### src/rtl/pq_reg_server.sv
// pq_reg_server: sorted-register priority queue, server end of the pq_rd_if interface.
//
// Holds up to DEPTH key/value entries kept in ascending key order in a register
// array, and always presents the minimum entry on kvo_o. Each accepted request
// takes two cycles: IDLE samples it, EXEC commits it, so busy_o is high for
// exactly one cycle per operation.
//
// Ports
//   clk_i      system clock, rising edge
//   rst_ni     synchronous reset, active-low
//   kvi_i      key/value to insert, key in the MSBs
//   replace_i  insert request, sampled only while idle
//   deq_i      remove-minimum request, sampled only while idle
//   kvo_o      current minimum entry, 0 when empty
//   full_o     occupancy equals DEPTH
//   empty_o    occupancy is zero
//   busy_o     operation in progress, requests are dropped
//   count_o    occupancy
module pq_reg_server #(
    parameter int DEPTH = 8,
    parameter int KW    = 8,
    parameter int VW    = 8
) (
    input  logic                         clk_i,
    input  logic                         rst_ni,
    input  logic [KW+VW-1:0]             kvi_i,
    input  logic                         replace_i,
    input  logic                         deq_i,
    output logic [KW+VW-1:0]             kvo_o,
    output logic                         full_o,
    output logic                         empty_o,
    output logic                         busy_o,
    output logic [$clog2(DEPTH+1)-1:0]   count_o
);
    localparam int W  = KW + VW;
    localparam int CW = $clog2(DEPTH + 1);
    localparam logic [CW-1:0] FULL_CNT = CW'(DEPTH);

    localparam logic [0:0] IDLE = 1'b0;
    localparam logic [0:0] EXEC = 1'b1;

    localparam logic [1:0] OP_INS  = 2'd0;
    localparam logic [1:0] OP_REM  = 2'd1;
    localparam logic [1:0] OP_RTOP = 2'd2;

    logic [0:0]    state_q, state_d;
    logic [1:0]    op_q, op_d;
    logic [W-1:0]  kv_q, kv_d;
    logic [W-1:0]  kvo_q, kvo_d;
    logic [CW-1:0] count_q, count_d;
    logic [W-1:0]  slot_q [DEPTH];
    logic [W-1:0]  slot_d [DEPTH];

    // Removal-shifted view of the array; replace-top reuses it as the base
    // into which the new entry is inserted, so both happen in one EXEC cycle.
    logic [W-1:0]  src [DEPTH];
    logic [CW-1:0] src_cnt;
    logic [DEPTH-1:0] le;
    logic [W-1:0]  ins [DEPTH];

    always_comb begin
        src     = slot_q;
        src_cnt = count_q;
        if (op_q != OP_INS) begin
            for (int i = 0; i < DEPTH - 1; i++) src[i] = slot_q[i+1];
            src[DEPTH-1] = '0;
            src_cnt      = count_q - CW'(1);
        end
    end

    // le marks occupied slots whose key is <= the new key. Because the array
    // is sorted this is a prefix, and using <= puts equal keys after existing
    // ones, which keeps FIFO order among ties.
    always_comb begin
        le = '0;
        for (int i = 0; i < DEPTH; i++)
            le[i] = (i < int'(src_cnt)) && (src[i][W-1:VW] <= kv_q[W-1:VW]);
    end

    always_comb begin
        ins[0] = le[0] ? src[0] : kv_q;
        for (int i = 1; i < DEPTH; i++)
            ins[i] = le[i] ? src[i] : (le[i-1] ? kv_q : src[i-1]);
    end

    always_comb begin
        state_d = state_q;
        op_d    = op_q;
        kv_d    = kv_q;
        slot_d  = slot_q;
        count_d = count_q;
        if (state_q == IDLE) begin
            kv_d = kvi_i;
            // replace+deq on an empty queue falls through to plain insert.
            if (replace_i && deq_i && count_q != '0) begin
                op_d    = OP_RTOP;
                state_d = EXEC;
            end else if (replace_i && count_q != FULL_CNT) begin
                op_d    = OP_INS;
                state_d = EXEC;
            end else if (deq_i && !replace_i && count_q != '0) begin
                op_d    = OP_REM;
                state_d = EXEC;
            end
        end else begin
            state_d = IDLE;
            if (op_q == OP_REM) slot_d = src;
            else                slot_d = ins;
            count_d = (op_q == OP_INS) ? count_q + CW'(1) :
                      (op_q == OP_REM) ? count_q - CW'(1) : count_q;
        end
        kvo_d = (count_d == '0) ? '0 : slot_d[0];
    end

    always_ff @(posedge clk_i) begin
        if (!rst_ni) begin
            state_q <= IDLE;
            op_q    <= OP_INS;
            kv_q    <= '0;
            kvo_q   <= '0;
            count_q <= '0;
            for (int i = 0; i < DEPTH; i++) slot_q[i] <= '0;
        end else begin
            state_q <= state_d;
            op_q    <= op_d;
            kv_q    <= kv_d;
            kvo_q   <= kvo_d;
            count_q <= count_d;
            slot_q  <= slot_d;
        end
    end

    assign kvo_o   = kvo_q;
    assign count_o = count_q;
    assign full_o  = (count_q == FULL_CNT);
    assign empty_o = (count_q == '0);
    assign busy_o  = (state_q == EXEC);
endmodule
### config.mk
export PLATFORM = ihp-sg13g2
export DESIGN_NAME = pq_reg_server
export DESIGN_NICKNAME = d
export VERILOG_FILES = /design/src/rtl/pq_reg_server.sv
export SDC_FILE = /design/constraint.sdc
export NUM_CORES = 1
export LEC_CHECK = 0
export CAP_MARGIN = 15
export CORE_MARGIN = 25
export CORE_UTILIZATION = 34
export DETAILED_ROUTE_END_ITERATION = 6
export DONT_BUFFER_PORTS = 1
export PLACE_DENSITY_LB_ADDON = 0.08
export SLEW_MARGIN = 25
export SYNTH_ARGS = -nofsm -noshare
export SYNTH_HDL_FRONTEND = slang
export SYNTH_SLANG_ARGS = --single-unit
### constraint.sdc
create_clock -name clk_i -period 2.55 [get_ports clk_i]
set_input_delay 0.51 -clock clk_i [delete_from_list [all_inputs] [get_ports clk_i]]
set_output_delay 0.51 -clock clk_i [all_outputs]
set_load 0.01 [all_outputs]
Word-level counts from Yosys, hierarchy flattened
Index checks and enable logic that the tools add are counted.
{"block": "totals", "wordCells": 87, "register_bits": 167, "out_inout_bits": 23, "in_bits": 20}
{"block": "classes", "n_mux": 28, "addsub": 2, "bitwise": 2, "order_cmp": 16, "n_reduce_logical": 23, "n_eq_ne": 3}
{"op": "128-bit two-way mux", "count": 3}
{"op": "16-bit two-way mux", "count": 15}
{"op": "8-bit less-or-equal comparator", "count": 8}
{"op": "3-bit by 4-bit less-than comparator with 1-bit output (first input constant)", "count": 4}
{"op": "4-bit two-way mux", "count": 4}
{"op": "1-bit logical AND", "count": 13}
{"op": "4-bit zero test", "count": 2}
{"op": "1-bit by 4-bit less-than comparator with 1-bit output (first input constant)", "count": 2}
{"op": "2-bit by 4-bit less-than comparator with 1-bit output (first input constant)", "count": 2}
{"op": "2-bit two-way mux", "count": 3}
{"op": "4-bit by 1-bit adder with 4-bit output (second input constant)", "count": 1}
{"op": "4-bit equality test (second input constant)", "count": 1}
{"op": "4-bit != test (second input constant)", "count": 1}
{"op": "4-bit nonzero test", "count": 1}
{"op": "2-bit OR reduction", "count": 2}
{"op": "4-bit by 1-bit subtractor with 4-bit output (second input constant)", "count": 1}
{"op": "1-bit two-way mux", "count": 3}
{"op": "3-bit nonzero test", "count": 1}
{"op": "2-bit by 1-bit equality test with 1-bit output (second input constant)", "count": 1}
{"op": "2-bit zero test", "count": 1}
{"op": "1-bit inverter", "count": 2}
{"op": "2-bit AND reduction", "count": 1}
{"op": "2-bit nonzero test", "count": 1}
{"op": "1-bit zero test", "count": 1}

Logic depth before layout (Yosys ltp)
Gate-level depths: netlist (run 1).
{"block": "logic_depth", "depth_word": 8, "ltp_mapped": 16, "depth_no_buf": 9}

Worst setup path after synthesis (run 1)
Ideal clock, no wire load.
{"block": "synth_path", "path_type": "register to register", "startpoint": "register op_q[1]", "endpoint": "register slot_q[17] (netlist bit)", "setup_ns": 0.122, "setup_slack_ns": 0.748, "path_buffers": 5, "path_stages_with_launch": 15, "synth_period_minus_slack_ns": 1.802, "t_arrival_ns": 1.681, "t_required_ns": 2.428, "path_cell_list": "dfrbpq_1 > buf_8 > nor2_2 > buf_8 > buf_8 > mux2_1 > a221oi_1 > and4_1 > a221oi_1 > a21o_2 > buf_8 > o21ai_1 > buf_4 > nand3_1 > nand4_1"}
{"block": "synth_between", "elab_chain_cells": 7, "word_cells_on_any_way": 13, "classes_between": "order compare: 4; eq/ne: 1; mux: 5; reduce/logical: 3"}
{"element": "start, declared", "line": "47", "text": "logic [1:0] op_q, op_d;"}
{"element": "start signal, assigned", "line": "125", "text": "op_q <= op_d;"}
{"element": "2-bit nonzero test", "line": "64", "text": "if (op_q != OP_INS) begin"}
{"element": "128-bit two-way mux or 4-bit two-way mux (tied branches)", "line": "64"}
{"element": "8-bit less-or-equal comparator or 3-bit by 4-bit less-than comparator with 1-bit output (tied branches)", "line": "77", "text": "le[i] = (i < int'(src_cnt)) && (src[i][W-1:VW] <= kv_q[W-1:VW]);"}
{"element": "1-bit logical AND", "line": "77"}
{"element": "16-bit two-way mux (2 in a row)", "line": "83", "text": "ins[i] = le[i] ? src[i] : (le[i-1] ? kv_q : src[i-1]);"}
{"element": "128-bit two-way mux *", "line": "107", "text": "if (op_q == OP_REM) slot_d = src;"}
{"element": "end signal, assigned", "line": "129", "text": "slot_q <= slot_d;"}
{"element": "end, declared", "line": "51", "text": "logic [W-1:0] slot_q [DEPTH];"}
Mark *: on every way between the ends. The rest lies on a longest branch, timed or not.
A chain may end at the register's enable or synchronous reset.

Final worst setup path (run 1)
{"block": "layout_path", "startpoint": "register op_q[0]", "endpoint": "register slot_q[20] (netlist bit)"}
Same word-level chain as after synthesis.

==> impl_metrics.toml, run 1 <==
[status]
status = "complete, but fails checks"
violations = "fanout limit"

[min_path]
hp-class = "input port to flop"
hold_path_startpoint = "rst_ni"
hold_depth = 2

[pwr]
ir_drop_uv = 5590
power_density_nw_per_um2 = 320
p_leak_nw = 2590

[critical_path]
arrival_ns = 2.54
reg2regPathDepth = 11
rr_startpoint = "op_q[0]"
crit_type = "flop to flop"
critPathMaxFanout = 8
critPathLaunch = "op_q[0]"
start_kind = "flop"
end_kind = "flop"
required_ns = 2.80

[grt]
grt_overflow = 0
grt_pass1_wl_mm = 79.2
grtUsageTotal_pct = 7.31
antenna_found_initial = 0
grt_max_degree = 49
grt_pass1_vias = 11400

[floorplan]
die_h_um = 306
die_w_um = 306
io_pins = 43
start_util_pct = 34.5
core.rowCount = 67
die_area_um2 = 93700
tap_cells = 0
coreArea_um2 = 64700

[placement]
port_buffers = 0
placed_area_um2 = 23300
dp_hpwl_mm = 41.2
gp_congestion = 0.475

[clock_tree]
cts_buffer_depth = 3
cts_buffers = 49
root_buffer = "buf_8"
clk_pin_slew_ns = 0.03
ctsHoldBuffers = 0
htree_levels = 5
cts_tree = "done"
clk_latency_ns = 0.38
clock_sinks = 167

[layout]
nets = 1784
drive_gt1_share_pct = 6.22
syn_to_final_growth_pct = 11.5
design_area_um2 = 24900
insertedDiodeCount = 0

[logic_synthesis]
postSynthAreaPerCell_um2 = 14.7
ys_ff_latch = 167
yosysUniqueCellTypes = 37
synth.top_cell.area_share_pct = 36.7
yosys-top-cells-count = "167 x dfrbpq_1, 160 x mux2_1, 142 x o21ai_1"
seq_area_frac_synth_pct = 36.7
yosysTopAreaCell = "dfrbpq_1"
synth_area_um2 = 22300
yosys_warnings = 1
yosysMostFrequentCell = "dfrbpq_1"
synth_cells = 1521
yosys-top-cells-area = "dfrbpq_1 37%, mux2_1 13%, o21ai_1 5.8%"
ys.flop_type = "dfrbpq_1"

[timing]
finalMaxSlewViolations = 0
post-route-period-util_pct = 89.7
setup_violations = 0
hold_viol = 0
worstMarginPinSlew_ns = 0.451
fmax_mhz = 437
finClkSkew_ns = 0.00770
rsz0062_at_grt = "no"
final.setup.tns_ns = 0
min_period_ns = 2.29
drv_fanout = 1
slew_headroom_pct = 82.0

[routing]
routed_via_density = 6.14
wirelength_mm = 51.7
drc = 0
wl_per_cell_um = 29.2
route.vias.total = 10900
drt_iter0_markers = 595
first_pass_iters = 5
drtAntennaViolNets = 0

[run]
maxCapViolCount = 0
-- stage by stage --
step                hold slack [ns]  power [mW]  util [%]  setup WS, ns  instances
floorplan                     0.281        4.91         -         0.748       1687
global placement              0.297        5.18      36.0         0.160       1711
detailed placement            0.302        5.18      36.0         0.168       1711
CTS                           0.195        8.02      38.4         0.147       1767
global route                  0.195        8.32      38.5        0.0601       1769
finish                        0.233        7.96      38.5         0.262       1769
-- final timing paths --
kind | to | slack, ns
worst max-delay path | slot_q[20] | 0.26
worst min-delay path | slot_q[29] | 0.23
worst max register to register | slot_q[20] | 0.26
worst min register to register | slot_q[34] | 0.31
-- cells by family (layout without fill, tap and decap cells) --
logic type	Yosys count	count (layout)	share of synthesized area, %
simple gates	511	511	19.8
buf+inv	256	338	9.87
other cells	1	167	0.0325
compound gates	404	404	19.0
flops	167	167	36.7
xor+xnor	15	15	0.976
mux	167	167	13.6
-- power breakdown --
| part | total (mW) | internal (mW) | switching (mW) |
|---|---|---|---|
| clock | 2.81 | 1.87 | 0.936 |
| sequential | 3.85 | 3.75 | 0.100 |
| combinational | 1.30 | 0.538 | 0.759 |
| total | 7.96 | 6.16 | 1.80 |
-- area by class of cell --
type	count	area, µm²
tie	167	1210
sequential	167	8180
multi-input combinational	1097	11900
clock buffer	49	1500
clock inverter	7	38.1
inverter	107	582
timing repair buffer	175	1430
fill	4211	39800
-- state kept, by name (all words and copies together), names as in the netlist --
name / flops
kvo_o: 16
count_o: 4
op_q: 2
busy_o: 1
slot_q: 128
kv_q: 16
-- cells in the final DEF, fill, tap and decap left out, types with 5 or more instances in the layout --
master	synthesis	final
dfrbpq_1	167	167
tiehi	1	167
mux2_1	160	160
buf_1	81	143
o21ai_1	142	142
nand2_1	137	136
inv_1	107	114
nor2_1	112	112
a21oi_1	102	102
a22oi_1	69	69
nand3_1	63	63
a221oi_1	51	51
nand2b_1	38	38
buf_8	16	38
nand4_1	30	30
nand3b_1	30	30
nor3_1	29	29
a21o_1	28	28
and2_1	25	25
buf_2	30	22
buf_16	2	16
or2_1	14	14
xnor2_1	14	14
a21oi_2	11	11
nor2b_1	10	10
mux2_2	7	7
buf_4	20	5
-- critical path, stage by stage (launching register included) --
cell,delay (ns)
dfrbpq_1,0.21
nor2_2,0.11
buf_8,0.11
buf_1,0.13
mux2_1,0.20
a221oi_1,0.20
and4_1,0.20
a221oi_1,0.10
a21o_2,0.24
o21ai_1,0.40
nand3_1,0.16
nand4_1,0.08
-- per-layer routing --
metal / up-vias / wire, µm / GRT usage (%)
Metal5: - / 0 / 0
Metal4: 0 / 1050 / 0.0912
Metal1: 5787 / - / -
Metal3: 165 / 25400 / 13.3
Metal2: 4907 / 25300 / 16.1
-- timing repair --
action | CTS | global route
gates resized for setup | 0 | 1
setup buffers | 0 | 2
setup endpoints to repair | 0 | 29
(Power assumes the default switching activity.)
==> run 2, diff against run 1 <==
- ABC_AREA: default -> 1
- RECOVER_POWER: default -> 25
==> run 2 against run 1 <==
The flow still finishes with violations (fanout limit). Sequential cell count unchanged. Cell count rose by 17%. Critical path depth grew 7. Maximum frequency fell by 3.2%. Worst setup slack lost 0.075 ns. Total power up 9.1%.
==> impl_metrics.toml, run 2 <==
[status]
status = "complete, but fails checks"
violations = "fanout limit"

[pwr]
pwr-share-seq_pct = 45.7
p_clk_share_pct = 32.3
ir_drop_uv = 6570
pwr-share-comb_pct = 22.0
p_switching_mw = 2.29
switching_share_pct = 26.3
power_density_nw_per_um2 = 347
internal_power_mw = 6.40
p_leak_nw = 2470

[critical_path]
arrival_ns = 2.63
start_kind = "flop"
end_kind = "flop"
required_ns = 2.81
crit_type = "flop to flop"
crit_slowest_cell = "dfrbpq_1"
cp_slowest_stage_delay_ns = 0.21
critPathMaxFanout = 8
cp_cell_sequence = "nor2_2 -> buf_1 -> buf_2 -> buf_1 -> nand2_1 -> o21ai_1 -> inv_1 -> nand2_1 -> nand2b_1 -> nor3_1 -> a21oi_1 -> o21ai_1 -> buf_4 -> buf_1 -> nand2_1 -> o21ai_1 -> a21oi_1 -> nor2_1"
r2r_slack_ns = 0.19

[timing]
finClkSkew_ns = 0.00837
drv_fanout = 1
hold_viol = 0
min_period_ns = 2.36
slew_headroom_pct = 81.5
finalMaxSlewViolations = 0
post-route-period-util_pct = 92.7
final.setup.tns_ns = 0
fin_ws_ns = 0.186
worstMarginPinSlew_ns = 0.463
setup_violations = 0
fmax_mhz = 423

[routing]
routed_via_density = 5.72
drtAntennaViolNets = 0
first_pass_iters = 5
route.vias.total = 11900
wl_per_cell_um = 24.5
drc = 0
wirelength_mm = 50.7
drt_iter0_markers = 468

[floorplan]
io_pins = 43
die_h_um = 304
start_util_pct = 34.8
die_area_um2 = 92600
tap_cells = 0
die_w_um = 304
coreArea_um2 = 63200
core.rowCount = 66

[layout]
final_common_cell = "nand2_1"
syn_to_final_growth_pct = 14.0
layout_common_cells = "401 x nand2_1, 269 x a21oi_1, 252 x o21ai_1"
regArea_um2 = 8180
insertedDiodeCount = 0
drive_gt1_share_pct = 6.42
largest_reg_flops = 128
regMostFlops = "slot_q"
nets = 2088
nFillCells = 4212
multi_input_area_um2 = 11700

[clock_tree]
root_buffer = "buf_8"
clk_pin_slew_ns = 0.03
htree_levels = 5
cts-resized-gates = 0
clk_latency_ns = 0.38
cts_tree = "done"
clock_sinks = 167
cts_buffers = 49
cts_buffer_depth = 3

[grt]
antenna_found_initial = 0
grt_overflow = 0
grt_pass1_wl_mm = 78.9
grt_pass1_vias = 12000
grt_max_degree = 83
grtUsageTotal_pct = 7.15

[logic_synthesis]
yosys_warnings = 1
synth.top_cell.area_share_pct = 37.2
postSynthAreaPerCell_um2 = 12.4
synth_cells = 1770
synth_area_um2 = 22000
yosysMostFrequentCell = "nand2_1"
ys_ff_latch = 167
yosys-top-cells-area = "dfrbpq_1 37%, nand2_1 13%, a21oi_1 11%"
ys.flop_type = "dfrbpq_1"
yosysUniqueCellTypes = 31
yosys-top-cells-count = "400 x nand2_1, 269 x a21oi_1, 252 x o21ai_1"
yosysTopAreaCell = "dfrbpq_1"
seq_area_frac_synth_pct = 37.2

[min_path]
hp-class = "input port to flop"

[placement]
dp_hpwl_mm = 39.8
port_buffers = 0
post-place-ws_ns = 0.155
gp_congestion = 0.474

[run]
maxCapViolCount = 0
[run 2: final timing paths]
kind,start,endpoint,depth (start not counted)
worst max-delay path,op_q[1],slot_q[82],18
worst min-delay path,rst_ni,kv_q[4],2
worst max register to register,op_q[1],slot_q[82],18
worst min register to register,slot_q[64],slot_q[64],2
[run 2: metrics by stage]
step	area [µm²]	util (%)	instances	hold slack [ns]	power, mW
floorplan	23200	-	1936	0.283	5.42
global placement	23500	37.2	2015	0.292	5.90
detailed placement	23500	37.2	2015	0.296	5.91
CTS	25100	39.6	2071	0.227	8.74
global route	25100	39.6	2073	0.224	9.14
finish	25100	39.6	2073	0.232	8.69
[run 2: power by group through the flow]
stage	clock, mW	combinational [mW]	sequential (mW)
after global routing	2.98	2.17	3.99
after global placement	0	1.89	4.01
final	2.81	1.91	3.97
after floorplan	0	1.47	3.95
after detailed placement	0	1.90	4.01
after CTS	2.85	1.91	3.98
[run 2: layout make-up]
| cell class | count | area share (%) |
|---|---|---|
| Multi-Input combinational cell | 1356 | 46.8 |
| Sequential cell | 167 | 32.6 |
| Timing Repair Buffer | 223 | 7.29 |
| Clock buffer | 49 | 6.00 |
| Tie cell | 167 | 4.83 |
| Inverter | 104 | 2.32 |
| Clock inverter | 7 | 0.152 |
[run 2: critical path: cells and delay by family, from the launching register on]
kind	cells	cell delay [ns]
flops	1	0.21
simple gates	7	0.57
buf+inv	6	0.97
compound gates	5	0.48
[run 2: cells by family (layout without fill, tap and decap cells)]
group,count (synthesis),count (layout),share of synthesized area (%)
compound gates,569,569,24.3
flops,167,167,37.2
other cells,1,167,0.0330
buf+inv,246,383,9.39
simple gates,772,772,28.0
mux,9,9,0.743
xor+xnor,6,6,0.396
[run 2: repair_timing]
action	in CTS	in global routing
hold buffers	0	0
endpoints found under the setup margin	0	22
setup buffers	0	2
endpoints found under the hold margin	0	0
[run 2: metal layers]
| metal | wire (µm) | track usage [%] | part of all wire [%] |
|---|---|---|---|
| Metal5 | 0 | 0 | 0 |
| Metal4 | 696 | 0 | 1.4 |
| Metal3 | 23600 | 12.3 | 47 |
| Metal2 | 26400 | 16.7 | 52 |
==> run 3, diff against run 2 <==
- CTS_BUF_LIST: default -> sg13g2_buf_4
==> run 3 against run 2 <==
The flow still finishes with violations (fanout limit). Clock skew grew 0.013 ns. Worst setup slack improved by 0.033 ns. Largest power group unchanged. Global-route usage about the same. Clock power is 49% lower. Critical endpoint unchanged. Cell count is the same. Clock-buffer cell count did not move.
==> impl_metrics.toml, run 3 (synthesis results as in run 2) <==
[clock_tree]
cts_buffers = 49
clk_pin_slew_ns = 0.05
clk_latency_ns = 0.43
clock_sinks = 167
ctsHoldBuffers = 0
cts-resized-gates = 0
htree_levels = 5
root_buffer = "buf_4"
cts_buffer_depth = 3
postCtsSetupBuffers = 0
cts_tree = "done"

[placement]
gp_congestion = 0.474
port_buffers = 0
dp_hpwl_mm = 39.8
dp.cells = 2015
placed_area_um2 = 23500

[layout]
regMostFlops = "slot_q"
syn_to_final_growth_pct = 10.4
regArea_um2 = 8180
drive_gt1_share_pct = 6.42
largest_reg_flops = 128
layout_common_cells = "401 x nand2_1, 269 x a21oi_1, 252 x o21ai_1"
insertedDiodeCount = 0
final_common_cell = "nand2_1"
final_cells = 2073
multi_input_area_um2 = 11700
design_area_um2 = 24300
nFillCells = 4277
nets = 2088

[pwr]
p_leak_nw = 2490
switching_share_pct = 28.4
pwr-share-comb_pct = 26.2
pwr-share-seq_pct = 54.2
internal_power_mw = 5.22
ir_drop_uv = 7140
p_switching_mw = 2.07
p_clk_share_pct = 19.6
power_density_nw_per_um2 = 301

[floorplan]
tap_cells = 0
io_pins = 43
core.rowCount = 66
start_util_pct = 34.8
die_h_um = 304
die_area_um2 = 92600
coreArea_um2 = 63200
die_w_um = 304

[critical_path]
rr_startpoint = "op_q[1]"
r2r_slack_ns = 0.22
regToRegEndpoint = "slot_q[82]"
crit_type = "flop to flop"
cp_cell_sequence = "nor2_2 -> buf_2 -> buf_2 -> buf_1 -> nand2_1 -> o21ai_1 -> inv_1 -> nand2_1 -> nand2b_1 -> nor3_1 -> a21oi_1 -> o21ai_1 -> buf_4 -> buf_1 -> nand2_1 -> o21ai_1 -> a21oi_1 -> nor2_1"
arrival_ns = 2.63
timing.critical_path.buf_inv = 6
reg2regPathDepth = 18
cp_slowest_stage_delay_ns = 0.22
end_kind = "flop"
required_ns = 2.85
critPathMaxFanout = 8
critPathTopFamily = "buffers and inverters"
crit_slowest_cell = "dfrbpq_1"
start_kind = "flop"
cp.depth = 18

[timing]
final.setup.tns_ns = 0
finalMaxSlewViolations = 0
post-route-period-util_pct = 91.4
min_period_ns = 2.33
finClkSkew_ns = 0.0216
worstMarginPinSlew_ns = 0.430
slew_headroom_pct = 82.8
rsz0062_at_grt = "no"
fmax_mhz = 429
drv_fanout = 1
setup_violations = 0
hold_viol = 0

[min_path]
hold_depth = 2
min_to = "kv_q[10]"
hold_path_startpoint = "rst_ni"
hp-class = "input port to flop"

[grt]
grt_max_degree = 83
grtUsageTotal_pct = 7.15
antenna_found_initial = 0
metal3_usage_pct = 12.4
busiest_layer = "Metal2"
grt_pass1_vias = 12000
grt_pass1_wl_mm = 78.8
metal2_usage_pct = 16.7
grt_overflow = 0
use_metal4_pct = 0

[routing]
wirelength_mm = 50.8
drtAntennaViolNets = 0
routed_via_density = 5.70
wl_per_cell_um = 24.5
drt_iter0_markers = 601
drc = 0
first_pass_iters = 6
route.vias.total = 11800

[status]
status = "complete, but fails checks"
violations = "fanout limit"

[run]
maxCapViolCount = 0
run 3: changes by cell type in the layout (fill, tap and decap cells not counted):
| cell | change |
|---|---|
| buf_4 | +49 |
| buf_8 | -33 |
| buf_16 | -16 |
run 3: through the flow:
step	utilization, %	power (mW)	setup slack, ns	hold WS (ns)
after CTS	38.4	7.35	0.132	0.173
after global placement	37.2	5.90	0.199	0.292
after floorplan	-	5.42	0.805	0.283
after detailed placement	37.2	5.91	0.155	0.296
after global routing	38.4	7.75	0.0163	0.149
final	38.4	7.30	0.220	0.186
run 3: worst max-delay path by stage:
| stage | start | end |
|---|---|---|
| after floorplan | op_q[1] | slot_q[109] |
| after global placement | op_q[1] | slot_q[2] |
| after detailed placement | op_q[1] | slot_q[11] |
| after CTS | op_q[1] | slot_q[10] |
| after global routing | op_q[1] | slot_q[5] |
| final | op_q[1] | slot_q[82] |
run 3: power groups by stage:
stage	Combinational (mW)	Clock, mW	Sequential, mW
after CTS	1.91	1.48	3.96
after global placement	1.89	0	4.01
after global routing	2.17	1.60	3.97
final	1.91	1.43	3.96
after floorplan	1.47	0	3.95
after detailed placement	1.90	0	4.01
run 3: cell type report:
class / count / area share (%)
sequential: 167 / 33.7
tie: 167 / 4.99
clock inverter: 7 / 0.157
multi-input combinational: 1356 / 48.3
clock buffer: 49 / 2.93
inverter: 104 / 2.39
timing repair buffer: 223 / 7.53
run 3: layer usage:
metal   up-vias  routed length [µm]
Metal2     5225               26400
Metal1     6462                   -
Metal5        -                  20
Metal3      115               23600
Metal4        4                 685
run 3: worst reg2reg max path, stage delays in order, from the launching register on:
cell and delay, ns:
dfrbpq_1 0.22, nor2_2 0.10, buf_2 0.14, buf_2 0.14, buf_1 0.18, nand2_1 0.08, o21ai_1 0.06, inv_1 0.09
nand2_1 0.07, nand2b_1 0.07, nor3_1 0.11, a21oi_1 0.09, o21ai_1 0.21, buf_4 0.19, buf_1 0.16, nand2_1 0.09
o21ai_1 0.06, a21oi_1 0.08, nor2_1 0.05
